[src/rtl/tile_pkg.sv]
// Shared types and helpers for the multi-channel tile spawner:
// channel state encoding, LFSR constants and the random-to-range mapping.
package tile_pkg;

   typedef enum logic [1:0] {
      IDLE    = 2'd0,
      WAITING = 2'd1,
      ARMED   = 2'd2,
      MOVING  = 2'd3
   } tile_state_t;

   localparam logic [15:0] LFSR_TAPS    = 16'hB400;
   localparam logic [15:0] LFSR_DEFAULT = 16'hACE1;

   function automatic logic [15:0] lfsr_step(input logic [15:0] v);
      lfsr_step = {1'b0, v[15:1]} ^ (v[0] ? LFSR_TAPS : 16'h0000);
   endfunction

   function automatic logic [15:0] rotl16(input logic [15:0] v, input int n);
      logic [31:0] d;
      d = {v, v} << n;
      rotl16 = d[31:16];
   endfunction

   // min + floor(r * span / 2^16); the product fits comfortably in 32 bits,
   // so the result can never leave [min, max].
   function automatic int range_map(input logic [15:0] r, input int min, input int max);
      logic [31:0] span;
      logic [31:0] prod;
      span = 32'(max - min + 1);
      prod = {16'h0000, r} * span;
      range_map = min + int'(prod >> 16);
   endfunction

endpackage

[src/rtl/tile_channel_fsm.sv]
// One tile channel: IDLE/WAITING/ARMED/MOVING state machine, wait counter
// and the attribute latches captured on every entry to WAITING.
module tile_channel_fsm #(
   parameter int COORD_W    = 11,
   parameter int MIN_X      = 0,
   parameter int MAX_X      = 500,
   parameter int MIN_W      = 32,
   parameter int MAX_W      = 640,
   parameter int MIN_H      = 32,
   parameter int MAX_H      = 480,
   parameter int MIN_WAIT   = 1,
   parameter int MAX_WAIT   = 40,
   parameter int NUM_COLORS = 7,
   parameter int Y_OFFSET   = 32
) (
   input  logic                      clk,
   input  logic                      rst_n,
   input  logic [15:0]               r,
   input  logic                      tick,
   input  logic                      freeze,
   input  logic                      start,
   input  logic                      end_level,
   input  logic                      exceed,
   input  logic                      grant,
   output logic                      req,
   output logic [1:0]                state,
   output logic signed [COORD_W-1:0] x,
   output logic signed [COORD_W-1:0] y,
   output logic signed [COORD_W-1:0] w,
   output logic signed [COORD_W-1:0] h,
   output logic [2:0]                color
);
   import tile_pkg::*;

   tile_state_t               state_q, state_d;
   logic                      enter_wait;
   logic [7:0]                cnt_q;
   logic signed [COORD_W-1:0] x_q, y_q, w_q, h_q;
   logic [2:0]                color_q;

   always_comb begin
      state_d    = state_q;
      enter_wait = 1'b0;
      if (end_level) begin
         state_d = IDLE;
      end else begin
         case (state_q)
            IDLE: begin
               if (start) begin
                  state_d    = WAITING;
                  enter_wait = 1'b1;
               end
            end
            WAITING: begin
               if (cnt_q == 8'd0) state_d = ARMED;
            end
            ARMED: begin
               if (grant) state_d = MOVING;
            end
            MOVING: begin
               if (exceed) begin
                  state_d    = WAITING;
                  enter_wait = 1'b1;
               end
            end
            default: state_d = IDLE;
         endcase
      end
   end

   always_ff @(posedge clk or negedge rst_n) begin
      if (!rst_n) begin
         state_q <= IDLE;
         cnt_q   <= '0;
         x_q     <= '0;
         y_q     <= '0;
         w_q     <= '0;
         h_q     <= '0;
         color_q <= '0;
      end else begin
         state_q <= state_d;
         if (enter_wait) begin
            x_q     <= COORD_W'(range_map(r, MIN_X, MAX_X));
            w_q     <= COORD_W'(range_map(r, MIN_W, MAX_W));
            h_q     <= COORD_W'(range_map(r, MIN_H, MAX_H));
            y_q     <= COORD_W'(Y_OFFSET - range_map(r, MIN_H, MAX_H));
            // Colour and wait use one byte each, scaled up to a 16-bit fraction.
            color_q <= 3'(range_map({r[15:8], 8'h00}, 0, NUM_COLORS - 1));
            cnt_q   <= 8'(range_map({r[7:0], 8'h00}, MIN_WAIT, MAX_WAIT));
         end else if (state_q == WAITING && cnt_q != 8'd0 && tick && !freeze) begin
            cnt_q <= cnt_q - 8'd1;
         end
      end
   end

   // req is held for as long as the channel is ARMED; grant is a
   // single-cycle acceptance that moves it to MOVING on the same edge.
   assign req   = (state_q == ARMED);
   assign state = state_q;
   assign x     = x_q;
   assign y     = y_q;
   assign w     = w_q;
   assign h     = h_q;
   assign color = color_q;

endmodule

[src/rtl/tile_spawner_multi.sv]
// Multi-channel background tile spawner: shared LFSR, fixed-priority grant
// under a global visibility cap, and packing of per-channel attributes.
module tile_spawner_multi #(
   parameter int NUM_TILES   = 4,
   parameter int COORD_W     = 11,
   parameter int MIN_X       = 0,
   parameter int MAX_X       = 500,
   parameter int MIN_W       = 32,
   parameter int MAX_W       = 640,
   parameter int MIN_H       = 32,
   parameter int MAX_H       = 480,
   parameter int MIN_WAIT    = 1,
   parameter int MAX_WAIT    = 40,
   parameter int NUM_COLORS  = 7,
   parameter int MAX_VISIBLE = 2,
   parameter int Y_OFFSET    = 32
) (
   input  logic                           clk,
   input  logic                           resetN,
   input  logic                           startOfLevel,
   input  logic                           endLevel,
   input  logic                           oneTensSec,
   input  logic                           freeze,
   input  logic [15:0]                    seed,
   input  logic [NUM_TILES-1:0]           exceed,
   output logic [NUM_TILES-1:0]           visible,
   output logic [NUM_TILES-1:0]           loadAttributes,
   output logic [NUM_TILES*COORD_W-1:0]   topLeftX,
   output logic [NUM_TILES*COORD_W-1:0]   topLeftY,
   output logic [NUM_TILES*COORD_W-1:0]   rectWidth,
   output logic [NUM_TILES*COORD_W-1:0]   rectHeight,
   output logic [NUM_TILES*3-1:0]         colorCode,
   output logic [3:0]                     activeCount,
   output logic [NUM_TILES*2-1:0]         state_dbg
);
   import tile_pkg::*;

   logic [15:0]          lfsr_q, lfsr_cur, seed_eff;
   logic                 all_idle, load_seed, found;
   logic [NUM_TILES-1:0] req, grant;

   always_comb begin
      all_idle = 1'b1;
      for (int i = 0; i < NUM_TILES; i++) begin
         if (state_dbg[2*i +: 2] != IDLE) all_idle = 1'b0;
      end
   end

   // On a seeded start the channels draw from the seed itself, so the first
   // attributes of a level depend only on the seed, not on when it started.
   assign seed_eff  = (seed == 16'h0000) ? LFSR_DEFAULT : seed;
   assign load_seed = startOfLevel && all_idle;
   assign lfsr_cur  = load_seed ? seed_eff : lfsr_q;

   always_ff @(posedge clk or negedge resetN) begin
      if (!resetN) lfsr_q <= LFSR_DEFAULT;
      else         lfsr_q <= lfsr_step(lfsr_cur);
   end

   always_comb begin
      activeCount = '0;
      for (int i = 0; i < NUM_TILES; i++) begin
         activeCount = activeCount + {3'b000, visible[i]};
      end
   end

   always_comb begin
      grant = '0;
      found = 1'b0;
      if (!freeze && activeCount < 4'(MAX_VISIBLE)) begin
         for (int i = 0; i < NUM_TILES; i++) begin
            if (req[i] && !found) begin
               grant[i] = 1'b1;
               found    = 1'b1;
            end
         end
      end
   end

   for (genvar i = 0; i < NUM_TILES; i++) begin : g_ch
      localparam int ROT = (3 * i) % 16;
      logic [15:0] r;
      assign r = rotl16(lfsr_cur, ROT);

      tile_channel_fsm #(
         .COORD_W   (COORD_W),
         .MIN_X     (MIN_X),
         .MAX_X     (MAX_X),
         .MIN_W     (MIN_W),
         .MAX_W     (MAX_W),
         .MIN_H     (MIN_H),
         .MAX_H     (MAX_H),
         .MIN_WAIT  (MIN_WAIT),
         .MAX_WAIT  (MAX_WAIT),
         .NUM_COLORS(NUM_COLORS),
         .Y_OFFSET  (Y_OFFSET)
      ) u_ch (
         .clk      (clk),
         .rst_n    (resetN),
         .r        (r),
         .tick     (oneTensSec),
         .freeze   (freeze),
         .start    (startOfLevel),
         .end_level(endLevel),
         .exceed   (exceed[i]),
         .grant    (grant[i]),
         .req      (req[i]),
         .state    (state_dbg[2*i +: 2]),
         .x        (topLeftX[i*COORD_W +: COORD_W]),
         .y        (topLeftY[i*COORD_W +: COORD_W]),
         .w        (rectWidth[i*COORD_W +: COORD_W]),
         .h        (rectHeight[i*COORD_W +: COORD_W]),
         .color    (colorCode[i*3 +: 3])
      );

      assign visible[i]        = (state_dbg[2*i +: 2] == MOVING);
      assign loadAttributes[i] = (state_dbg[2*i +: 2] == WAITING) ||
                                 (state_dbg[2*i +: 2] == ARMED);
   end

endmodule
[config.mk]
export PLATFORM = asap7
export DESIGN_NAME = tile_spawner_multi
export DESIGN_NICKNAME = d
export VERILOG_FILES = /design/src/rtl/tile_pkg.sv /design/src/rtl/tile_channel_fsm.sv /design/src/rtl/tile_spawner_multi.sv
export SDC_FILE = /design/constraint.sdc
export NUM_CORES = 1
export LEC_CHECK = 0
export ABC_CLOCK_PERIOD_IN_PS = 980
export BUFFER_PORTS_ARGS = -buffer_cell BUFx2_ASAP7_75t_R
export CAP_MARGIN = 15
export CORE_ASPECT_RATIO = 1.25
export CORE_MARGIN = 1
export CORE_UTILIZATION = 55
export CORNER = BC
export CTS_CLUSTER_SIZE = 40
export DETAILED_ROUTE_END_ITERATION = 10
export PLACE_DENSITY_LB_ADDON = 0.3
export SLEW_MARGIN = 20
export SYNTH_ARGS = -nofsm -noshare
export SYNTH_HDL_FRONTEND = slang
export SYNTH_SLANG_ARGS = --single-unit
export TNS_END_PERCENT = 1
[constraint.sdc]
# times in ps, capacitances in fF
create_clock -name clk -period 980 [get_ports clk]
set_input_delay 98 -clock clk [delete_from_list [all_inputs] [get_ports clk]]
set_output_delay 98 -clock clk [all_outputs]
set_load 0.5 [all_outputs]
-- Yosys cells after proc, flatten, opt, wreduce, memory -nomap -nowiden
Cells that the tools add are included.
- register bits after elaboration: 236
- output and inout bits: 208
- word-level logic and storage cells: 211
- input port bits: 26
- multiply operators: 20
- order comparisons: 1
- bitwise operators: 1
- add/sub/neg operators: 23
- mux-type cells: 59
- equal/unequal tests: 28
- reductions and logical operators: 50
- operator list (kind ; count):
    $mul A16 B9 Y25 const B ; 8
    $mul A16 B10 Y26 const B ; 4
    $mul A8 B3 Y11 const B ; 8
    $mux W8 ; 8
    $mux W16 ; 3
    $add A6 B10 Y11 const A ; 4
    $sub A7 B11 Y11 const A ; 4
    $add A6 B9 Y10 const A ; 4
    $ne A3 B3 Y1 const B ; 12
    $mux W2 ; 17
    $logic_not A8 Y1 ; 4
    $pmux W2 S4 ; 4
    $reduce_bool A8 Y1 ; 4
    $sub A8 B1 Y8 const B ; 4
    $add A1 B6 Y7 const A ; 4
    $mux W1 ; 22
    $logic_and A1 B1 Y1 ; 17
    $eq A2 B2 Y1 const B ; 8
    $logic_not A16 Y1 ; 1
    $reduce_and A4 Y1 ; 4
    $reduce_bool A2 Y1 ; 8
    $xor A15 B16 Y16 ; 1
    $ne A3 B2 Y1 const B ; 4
    $eq A2 B1 Y1 const B ; 4
    9 further kinds ; 21

-- Depth between registers and ports, before layout
Gate-level depths: netlist of the first run.
- depth after elaboration: 22
- mapped depth: 34
- depth with buffers taken out: 28

-- Hierarchy
A second synthesis of the first run with hierarchy kept.
- cell total of the unflattened synthesis: 4321
- area total of the unflattened synthesis: 536.194 um2
- by module, submodules not included (module ; area an instance (um2) ; seq. area each (um2) ; instances ; cells each):
    tile_channel_fsm (g_ch[2].u_ch ...) ; 124.776 ; 18.954 ; 2 ; 1008
    tile_channel_fsm (g_ch[0].u_ch) ; 141.032 ; 18.954 ; 1 ; 1157
    tile_channel_fsm (g_ch[1].u_ch) ; 131.249 ; 18.954 ; 1 ; 1048
    tile_spawner_multi ; 14.361 ; 6.065 ; 1 ; 100

-- Least setup slack after synthesis of the first run
Ideal clock, no wire load.
- path kind: input -> register
- from: input port startOfLevel
- to: register g_ch[1].u_ch.x_q[7]
- arrival time: 894.6 ps
- data required time: 965.2 ps
- path slack: 70.6 ps
- stages on the path: 27
- buffers on the path: 5
- cells stage by stage: BUFx6f NAND3x2 OR4x1 BUFx6f BUFx12f AO211x2 NAND2x2 INVx3 BUFx2 BUFx2 FAx1 FAx1 FAx1 INVx1 FAx1 OR3x1 OA22x2 OA211x2 OA21x2 OA211x2 OA211x2 OR4x1 AND3x1 OR3x1 OA211x2 OAI21x1 AND3x2
- longest elaborated chain between the ends: 3
- RTL lines (element ; line ; RTL):
    start: declaration ; tile_spawner_multi.sv:20 ; input logic startOfLevel,
    $logic_and A1 B1 Y1 ; tile_spawner_multi.sv:52 ; assign load_seed = startOfLevel && all_idle;
    $mux W16 ; tile_spawner_multi.sv:53 ; assign lfsr_cur = load_seed ? seed_eff : lfsr_q;
    net g_ch[0].r[0] ; tile_spawner_multi.sv:82 ; logic [15:0] r;
    $mul A16 B9 Y25 ; tile_pkg.sv:31 ; prod = {16'h0000, r} * span;
    end signal: assignment ; tile_channel_fsm.sv:83 ; x_q <= COORD_W'(range_map(r, MIN_X, MAX_X));
    end: declaration ; tile_channel_fsm.sv:38 ; logic signed [COORD_W-1:0] x_q, y_q, w_q, h_q;
The timed path passes the listed nets, and every way through them passes these cells.
A chain may end at the register's enable or synchronous reset.

-- Final worst setup path of the first run
- from: register g_ch[1].u_ch.state_q[0]
- to: register g_ch[0].u_ch.x_q[5]
- longest elaborated chain between the ends: 7
- RTL lines (element ; line ; RTL):
    start: declaration ; tile_channel_fsm.sv:35 ; tile_state_t state_q, state_d;
    start signal: assignment ; tile_channel_fsm.sv:81 ; state_q <= state_d;
    $reduce_bool A2 Y1 ; tile_spawner_multi.sv:45 ; if (state_dbg[2*i +: 2] != IDLE) all_idle = 1'b0;
    $mux W1 (3 in series) ; tile_spawner_multi.sv:45 ;
    $logic_and A1 B1 Y1 ; tile_spawner_multi.sv:52 ;
    $mux W16 ; tile_spawner_multi.sv:53 ;
    $mul A16 B9 Y25 ; tile_pkg.sv:31 ;
    end signal: assignment ; tile_channel_fsm.sv:83 ;
    end: declaration ; tile_channel_fsm.sv:38 ;
Every way passes these cells.

==> summary.md, run 1 <==
| Metric | Value |
|---|---|
| Simple logic cell fraction of the synthesized area | 20.4% |
| Die Area | 898 µm² |
| Sequential-to-total area share from yosys stat | 19.0% |
| Ys Warns | 1 |
| Headroom to the max-slew limit | 29.1% |
| Clock latency on the worst-skew pair | 69 ps |
| WP data arrival | 973 ps |
| Area Growth Syn to Fin | 7.21% |
| Commonest cells in the netlist | INVx1 (511), XNOR2x2 (353), AO21x1 (227), AND2x2 (224), FAx1 (222) |
| Critical path class | register to register |
| Setup violations, final | 0 |
| Unique cell type count in the Yosys netlist | slightly above 60 |
| Drc violations | 0 |
| Final period util | roughly 94% |
| Rows | around 120 |
| Adder-cell area share of the yosys netlist | 13.3% |
| Critical path launch point type | register |
| Die width | approximately 27 µm |
| Initial core utilization | 55.5% |
| Dominant cell type by area after synthesis | DFFASRHQNx1 |
| Post-DP HPWL | just over 9000 µm |
| Compound-Gate Fraction of Synth Area | 19.7% |
| Inserted Clock Buffers | 14 |
| Detailed router's first-iteration violation count | 834 |
| Proportion of layout cells with a drive suffix above 1 | 39.9% |
| Worst Skew | 7.80 ps |
| Post-CTS Hold Buffers | 0 |
| Die Y | 33.3 µm |
| Top cells by area, synth | DFFASRHQNx1 (19%), XNOR2x2 (13%), FAx1 (11%), XOR2x2 (5.4%), INVx1 (5.2%) |
| CTS root buf | BUFx8 |
| Port-buffer cells | between 200 and 250 |
| Cell with the most instances after synthesis | INVx1 |
| Wirelength per Cell | 2.79 µm |
| Cell repeated most along the worst path | FAx1 |
| DR top layer | M6 |
| Synthesized instance count | ~3,400 |
| Clock slew at reported path FFs | 17 ps |
| Fmax | 1090 MHz |
| CTS tree | built |
| Slowest cell on crit path | FAx1 |
| Worst Setup End Kind | register |
| Mapped Avg Cell Area | approximately 0.13 µm² |
| Total track usage | 14.7% |
| CP delay by family, top | adder cells |
| Placer Congestion | 0.654 |
| Number of global-route vias before repair | 28,700 |
| Final number of max-transition violations | 0 |
| M4 WL | 1490 µm |
| Worst r2r path cells | 22 |
| Run status | finished, final reports clean |
| Clock Sink Count | 216 |
| Worst min path class | register to register |
| Fin. Hold Viols | 0 |
| Core ar. | 775 µm² |
| Cells resized by post-CTS repair | 0 |
| FF-to-FF setup slack | ~60 ps |
| Synthesized flop and latch total | 216 |
| Final wirelength | between 10,000 and 15,000 µm |
| Asr flop ratio synth | 100% |
| IO Pins | around 230 |
| Hold path startpoint | g_ch[1].u_ch.cnt_q[7] |
| M3 routed WL | 5690 µm |
| Critical Path RT | between 1000 and 1500 ps |
| Post-layout minimum cycle time | 920 ps |
| Dpl cells | 3,993 |
| Deepest clock path buffer count | 3 |
| CP cell instances | AND4x2, AND3x2, OAI21x1, INVx3, FAx1, FAx1, FAx1, INVx1, FAx1, XOR2x2, OA21x2, AND4x1, AO21x1, AO221x1, OA211x2, OA21x2, MAJx2, OA21x2, AO21x1, AO22x1, XOR2x2, AO21x1 |
| Post-route ant nets | 0 |
| RSZ-0062 raised after global routing | false |
| TNS Setup | 0 ps |
| Number of vias per cell | 7.95 |
| Worst hold path depth | 1 |
| Worst hold slack | 37.9 ps |
| Largest family of logic cells by synthesized area | simple AND/OR/NAND/NOR gates |
| CP max FO | 32 |
| Worst Hold End | g_ch[1].u_ch.cnt_q[7] |
| Via count | 31,900 |
| Worst Path Buf+Inv | 2 |
| First-pass GRT wire length | approximately 17,000 µm |
| Final cell count without fillers | 4,018 |
| Final nets | roughly 4,000 |
| Largest net degree at the start of global routing | 99 |
| CP peak stage delay | 116 ps |
| Post-Syn Area | 430 µm² |
| Total grt overflow | 0 |
| Reg2reg end | g_ch[0].u_ch.x[5] |
| Maximum Capacitance Violations | 0 |
| M2 wire length | ~3300 µm |
| Post-synth top area share | 19.0% |
| Measured slew at the worst slew-check pin | roughly 230 ps |
| Synth Flop Type | DFFASRHQNx1 |
| Ant. Diodes | 0 |
| Setup Fix Bufs, Post-CTS | 0 |
| Reg2reg start | g_ch[1].u_ch.state[0] |
| Initial DRT Pass Iterations | 4 |
| Post-synthesis xor/xnor area fraction | about a fifth |
| Number of H-tree levels | 1 |
[final cells by class]
class	instances	area [µm²]
fillers	4374	314
multi-input cells	2514	312
flip-flops and latches	216	81.9
inverters	526	23.4
repair buffers	271	21.2
tie cells	237	10.4
well taps	230	6.71
clock buffers	21	5.34
clock inverters	3	0.510
[layer usage]
| layer | vias to the layer above | global-route usage (%) |
|---|---|---|
| M1 | 11200 | - |
| M2 | 17900 | 30.8 |
| M3 | 2481 | 31.4 |
| M4 | 368 | 3.94 |
| M5 | 4 | 5.49 |
| M6 | 0 | 0 |
| M7 | - | 0.00616 |
[flip-flops by register name, indices dropped and copies added, names as in the netlist]
name and count:
g_ch.u_ch.x 36, g_ch.u_ch.color 12, g_ch.u_ch.state 8, g_ch.u_ch.y 40
g_ch.u_ch.h 32, lfsr_q 16, g_ch.u_ch.w 40, g_ch.u_ch.cnt_q 32
[worst reg2reg max path: stages (launching register included)]
cell and delay [ps]:
DFFASRHQNx1 71, AND4x2 51, AND3x2 46, OAI21x1 33, INVx3 51, FAx1 113
FAx1 116, FAx1 83, INVx1 23, FAx1 48, XOR2x2 28, OA21x2 12
AND4x1 12, AO21x1 18, AO221x1 21, OA211x2 30, OA21x2 23, MAJx2 28
OA21x2 20, AO21x1 19, AO22x1 22, XOR2x2 24, AO21x1 14
[cells by family (layout without fill, tap and decap cells)]
group / after synthesis / in the layout
compound gates: 747 / 747
xor+xnor: 510 / 510
fa+ha+maj: 312 / 312
buf+inv: 686 / 821
flops: 216 / 216
other cells: 2 / 237
simple gates: 945 / 945
[cells in the final DEF (no fill, tap or decap), types with 44 or more instances in the layout]
cell	instances
TIEHIx1	216
OA211x2	73
AO32x1	44
AND2x2	224
NOR2x1	124
XOR2x2	144
OR3x1	94
DFFASRHQNx1	216
MAJx2	90
OAI21x1	55
OR2x2	68
AOI21x1	54
INVx1	511
BUFx3	53
AND3x1	127
AO21x1	226
NAND2x1	183
BUFx2	213
FAx1	222
OA21x2	169
XNOR2x2	353
[worst max path at each step]
stage	slack, ps	from	endpoint	cells after the start
final	60	g_ch[1].u_ch.state[0]	g_ch[0].u_ch.x[5]	22
after global routing	31	g_ch[1].u_ch.state[0]	g_ch[0].u_ch.x[5]	22
after global placement	45	startOfLevel	g_ch[0].u_ch.x[6]	23
after floorplan	71	startOfLevel	g_ch[1].u_ch.x[7]	27
after detailed placement	38	startOfLevel	g_ch[0].u_ch.x[5]	23
after CTS	74	g_ch[1].u_ch.state[0]	g_ch[0].u_ch.x[5]	22
[metrics by stage]
stage          util, %  setup slack, ps  area [µm²]
3_3_place_gp      58.7             44.6         455
5_1_grt           59.5             30.6         461
6_report          59.5             60.0         461
2_1_floorplan        -             70.6         440
3_5_place_dp      58.7             38.3         455
4_1_cts           59.5             73.9         461
Power of run 1 is not shown: default switching activity piles up to over one toggle a cycle in this logic, so the estimate is an artifact.
==> run 2: changes to the inputs <==
- CTS_BUF_LIST: default -> BUFx4_ASAP7_75t_R
==> summary.md, run 2 (synthesis gave the netlist of run 1 again) <==
| Metric | Value |
|---|---|
| Run status | finished, final reports clean |
| Critical Path RT | 1043 ps |
| Initial DRT Pass Iterations | 4 |
| Detailed router's first-iteration violation count | about 850 |
| Fmax | 1080 MHz |
| IO Pins | about 230 |
| Ant. Diodes | 0 |
| Fin. Hold Viols | 0 |
| CP max FO | 32 |
| Worst Skew | 6.82 ps |
| Total grt overflow | 0 |
| Critical path launch point type | register |
| Number of global-route vias before repair | 29,000 |
| Final period util | 94.1% |
| Commonest non-fill, non-tap cell in the layout | INVx1 |
| Post-DP HPWL | 9200 µm |
| Wirelength per Cell | 2.78 µm |
| Final number of max-transition violations | 0 |
| Die Area | 898 µm² |
| Worst min path class | input port to async pin |
| Worst Setup End Kind | register |
| Number of H-tree levels | 2 |
| Setup Fix Bufs, Post-CTS | 0 |
| Setup violations, final | 0 |
| Deepest clock path buffer count | 3 |
| Critical path class | register to register |
| Placer Congestion | approximately 0.65 |
| Inserted Clock Buffers | 39 |
| Final wirelength | 11,300 µm |
| Clock Sink Count | 216 |
| Clock latency on the worst-skew pair | 78 ps |
| First-pass GRT wire length | between 15,000 and 20,000 µm |
| Via count | 32,300 |
| Number of vias per cell | 7.95 |
| Area Growth Syn to Fin | 7.37% |
| CTS tree | built |
| RSZ-0062 raised after global routing | false |
| Post-CTS Hold Buffers | 0 |
| Final nets | 4,053 |
| Rows | 115 |
| Post-layout minimum cycle time | 922 ps |
| Maximum Capacitance Violations | 0 |
| Proportion of layout cells with a drive suffix above 1 | about 40% |
| Die width | 27.0 µm |
| Cells resized by post-CTS repair | 0 |
| Largest net degree at the start of global routing | 99 |
| Most frequent cells in the layout | INVx1 (511), XNOR2x2 (353), AO21x1 (226) |
| Total track usage | about 15% |
| Headroom to the max-slew limit | 28.6% |
| Post-route ant nets | 0 |
| WP data arrival | 985 ps |
| Port-buffer cells | 212 |
| Initial core utilization | 55.5% |
| Measured slew at the worst slew-check pin | 229 ps |
| TNS Setup | 0 ps |
| Die Y | 33.3 µm |
| Clock slew at reported path FFs | between 15 and 20 ps |
| Core ar. | 775 µm² |
| Drc violations | 0 |
| CTS root buf | BUFx4 |
-- run 2: cell types whose count changed in the layout (fill, tap and decap cells not counted) --
cell	before	now
BUFx12	2	0
INVx3	8	9
BUFx4	0	56
INVx2	7	17
BUFx8	5	0
BUFx16f	13	1
CKINVDCx6p67	1	0
BUFx2	213	211
-- run 2: final timing paths --
kind,cells past startpoint,endpoint,slack [ps],start
max in group asynchronous,2,g_ch[1].u_ch.y[1],785,resetN
min reg2reg,1,g_ch[3].u_ch.cnt_q[7],38,g_ch[3].u_ch.cnt_q[7]
max,22,g_ch[0].u_ch.x[6],58,g_ch[1].u_ch.state[0]
max reg2reg,22,g_ch[0].u_ch.x[6],58,g_ch[1].u_ch.state[0]
min in group clk,1,g_ch[3].u_ch.cnt_q[7],38,g_ch[3].u_ch.cnt_q[7]
min,1,g_ch[3].u_ch.x[1],31,resetN
-- run 2: area by class of cell --
cell class	instances	area, µm²
fillers	4390	313
multi-input cells	2514	312
flip-flops and latches	216	81.9
inverters	526	23.4
repair buffers	271	21.2
tie cells	237	10.4
well taps	230	6.71
clock buffers	56	5.72
clock inverters	13	0.816
-- run 2: per-layer routing --
layer / vias to the layer above / global-route usage, % / wire length (µm)
M1: 11300 / - / -
M2: 18100 / 30.9 / 3330
M3: 2544 / 31.6 / 5720
M4: 419 / 4.13 / 1510
M5: 4 / 5.89 / 717
M6: 0 / 0 / 1
M7: - / 0.00616 / 0
-- run 2: worst max-delay path, cell delays in order (launching register included) --
cell and delay [ps]:
DFFASRHQNx1 72, AND4x2 49, AND3x2 40, OAI21x1 31, INVx3 49, FAx1 106
FAx1 115, FAx1 82, INVx1 23, FAx1 47, XOR2x2 28, OA21x2 12
AND4x1 12, AO21x1 17, AO221x1 20, OA211x2 30, OA21x2 22, MAJx2 27
MAJx2 25, AO221x1 27, XNOR2x1 18, NAND2x1 8, OA21x2 19
-- run 2: through the flow --
stage | hold WS (ps) | std cells | setup WS [ps] | util [%] | cell area, µm²
global route | 33.0 | 4063 | 29.0 | 59.6 | 462
CTS | 30.0 | 4062 | 74.9 | 59.6 | 461
detailed placement | 37.4 | 3993 | 38.3 | 58.7 | 455
finish | 31.5 | 4063 | 57.9 | 59.6 | 462
global placement | 36.6 | 3992 | 44.6 | 58.7 | 455
floorplan | 35.3 | 3653 | 70.6 | - | 440
Power of run 2 is left out for the same reason.
==> run 3: changes to the inputs <==
--- a/config.mk
+++ b/config.mk
@@ -9,7 +9,9 @@
 export BUFFER_PORTS_ARGS = -buffer_cell BUFx2_ASAP7_75t_R
 export CAP_MARGIN = 15
+export CELL_PAD_IN_SITES_DETAIL_PLACEMENT = 0
+export CELL_PAD_IN_SITES_GLOBAL_PLACEMENT = 2
 export CORE_ASPECT_RATIO = 1.25
 export CORE_MARGIN = 1
-export CORE_UTILIZATION = 55
+export CORE_UTILIZATION = 42
 export CORNER = BC
 export CTS_BUF_LIST = BUFx4_ASAP7_75t_R
==> constraint.sdc (replaced) <==
# times in ps, capacitances in fF
create_clock -name clk -period 980 [get_ports clk]
set_input_delay 49 -clock clk [delete_from_list [all_inputs] [get_ports clk]]
set_output_delay 49 -clock clk [all_outputs]
set_load 0.5 [all_outputs]
==> summary.md, run 3 (synthesis gave the netlist of run 1 again) <==
| Metric | Value |
|---|---|
| Number of global-route vias before repair | 28,700 |
| Critical Path RT | 1040 ps |
| Measured slew at the worst slew-check pin | 248 ps |
| Area Growth Syn to Fin | 8.08% |
| Port-buffer cells | 212 |
| Worst Path Buf+Inv | 3 |
| Core ar. | 0.00102 mm² |
| Cell repeated most along the worst path | FAx1 |
| WP data arrival | a little under 1000 ps |
| Wirelength per Cell | roughly 3.0 µm |
| Number of H-tree levels | 2 |
| CP peak stage delay | 114 ps |
| Slowest cell on crit path | FAx1 |
| Post-layout minimum cycle time | 910 ps |
| FF-to-FF setup slack | 70 ps |
| Area occupied by multi-input gates | a little over 300 µm² |
| Critical path class | register to register |
| Final period util | just over 90% |
| CP cell instances | NAND2x1, OR4x1, BUFx3, NAND2x1, NAND2x1, INVx1, FAx1, FAx1, FAx1, INVx1, FAx1, XOR2x2, OA21x2, AND4x1, AO21x1, AO221x1, OA211x2, OA21x2, MAJx2, OA21x2, AO21x1, AO22x1, XOR2x2, AO21x1 |
| CTS root buf | BUFx4 |
| Ant. Diodes | 0 |
| Clock latency on the worst-skew pair | approximately 80 ps |
| TNS Setup | 0 ps |
| Total grt overflow | 0 |
| Reg2reg start | g_ch[1].u_ch.state[1] |
| Largest net degree at the start of global routing | 85 |
| Run status | finished, final reports clean |
| Initial DRT Pass Iterations | 4 |
| Drc violations | 0 |
| Post-route ant nets | 0 |
| Clock slew at reported path FFs | 13 ps |
| RSZ-0062 raised after global routing | false |
| Rows | 132 |
| Clock Sink Count | 216 |
| Final number of max-transition violations | 0 |
| Crit path to | g_ch[0].u_ch.x[5] |
| Deepest clock path buffer count | 3 |
| Proportion of layout cells with a drive suffix above 1 | approximately two fifths |
| Number of vias per cell | 7.80 |
| Die width | ~31 µm |
| Fmax | 1100 MHz |
| Critical path launch point type | register |
| CP max FO | 15 |
| Fin. Hold Viols | 0 |
| Total track usage | around an eighth |
| Fillcell total | about 5,600 |
| Final nets | between 4,000 and 5,000 |
| Worst Skew | approximately 7 ps |
| Critical path depth | 24 |
| Final wirelength | about 13,000 µm |
| Via count | roughly 33,000 |
| Headroom to the max-slew limit | 22.7% |
| Die Y | 37.8 µm |
| Worst Setup End Kind | register |
| Setup violations, final | 0 |
| Setup Fix Bufs, Post-CTS | 0 |
| Maximum Capacitance Violations | 0 |
| IO Pins | 234 |
| Reg2reg end | g_ch[0].u_ch.x[5] |
| Worst Setup SP | g_ch[1].u_ch.state[1] |
| Placer Congestion | 0.645 |
| Most frequent cells in the layout | INVx1 (511), XNOR2x2 (353), AO21x1 (226) |
| CTS tree | built |
| Worst min path class | input port to async pin |
| First-pass GRT wire length | 18,000 µm |
| Commonest non-fill, non-tap cell in the layout | INVx1 |
| Inserted Clock Buffers | 41 |
| Detailed router's first-iteration violation count | 642 |
| CP delay by family, top | adder cells |
| Die Area | 0.00116 mm² |
| Seq. cell area | 81.9 µm² |
| Post-DP HPWL | between 10,000 and 15,000 µm |
| Worst r2r path cells | 24 |
| Initial core utilization | 42.2% |
## run 3: changes by cell type in the layout (fill, tap and decap cells not counted), moves of 3 or more
cell and delta:
BUFx2 +11, BUFx3 +4, BUFx4 -8, BUFx6f -3
## run 3: timing repair
action,in CTS,in global routing
gates resized for setup,0,0
endpoints found under the hold margin,90,8
hold buffers,10,1
## run 3: layer usage
metal	global-route usage, %	share of wire (%)	vias to the layer above	routed length (µm)
M5	3.54	4.2	2	535
M4	2.94	9.3	297	1170
M3	28.2	52	2074	6590
M6	0	0	0	0
M1	-	-	11300	-
M7	0	0	-	0
M2	27.9	34	18900	4360
## run 3: worst min path at each step
stage / start / to
2_1_floorplan: resetN / lfsr_q[0]
3_3_place_gp: g_ch[1].u_ch.cnt_q[7] / g_ch[1].u_ch.cnt_q[7]
3_5_place_dp: g_ch[3].u_ch.cnt_q[7] / g_ch[3].u_ch.cnt_q[7]
4_1_cts: resetN / g_ch[1].u_ch.y[3]
5_1_grt: endLevel / g_ch[3].u_ch.state[0]
6_report: resetN / g_ch[3].u_ch.cnt_q[5]
## run 3: cell type report
type | instances | share of cell area (%)
Clock buffer | 48 | 1.05
Clock inverter | 14 | 0.195
Inverter | 526 | 5.03
Multi-Input combinational cell | 2514 | 67.0
Sequential cell | 216 | 17.6
Tap cell | 331 | 2.08
Tie cell | 237 | 2.23
Timing Repair Buffer | 283 | 4.75
## run 3: worst reg2reg max path, stage delays in order, from the launching register on
cell and delay, ps:
DFFASRHQNx1 70, NAND2x1 27, OR4x1 48, BUFx3 36, NAND2x1 22, NAND2x1 10
INVx1 34, FAx1 100, FAx1 114, FAx1 85, INVx1 25, FAx1 50
XOR2x2 29, OA21x2 12, AND4x1 12, AO21x1 18, AO221x1 22, OA211x2 30
OA21x2 22, MAJx2 27, OA21x2 23, AO21x1 18, AO22x1 21, XOR2x2 24
AO21x1 13
## run 3: through the flow
| step | utilization [%] | hold slack, ps | worst slack [ps] | cells | cell area [µm²] |
|---|---|---|---|---|---|
| CTS | 45.6 | 0.504 | 72.7 | 4166 | 464 |
| finish | 45.6 | 4.02 | 69.9 | 4169 | 465 |
| floorplan | - | 23.2 | 120 | 3653 | 440 |
| detailed placement | 44.9 | 36.9 | 80.9 | 4094 | 457 |
| global route | 45.6 | 2.02 | 39.5 | 4169 | 465 |
| global placement | 44.9 | 37.0 | 91.9 | 4094 | 457 |
Power of run 3 is left out for the same reason.
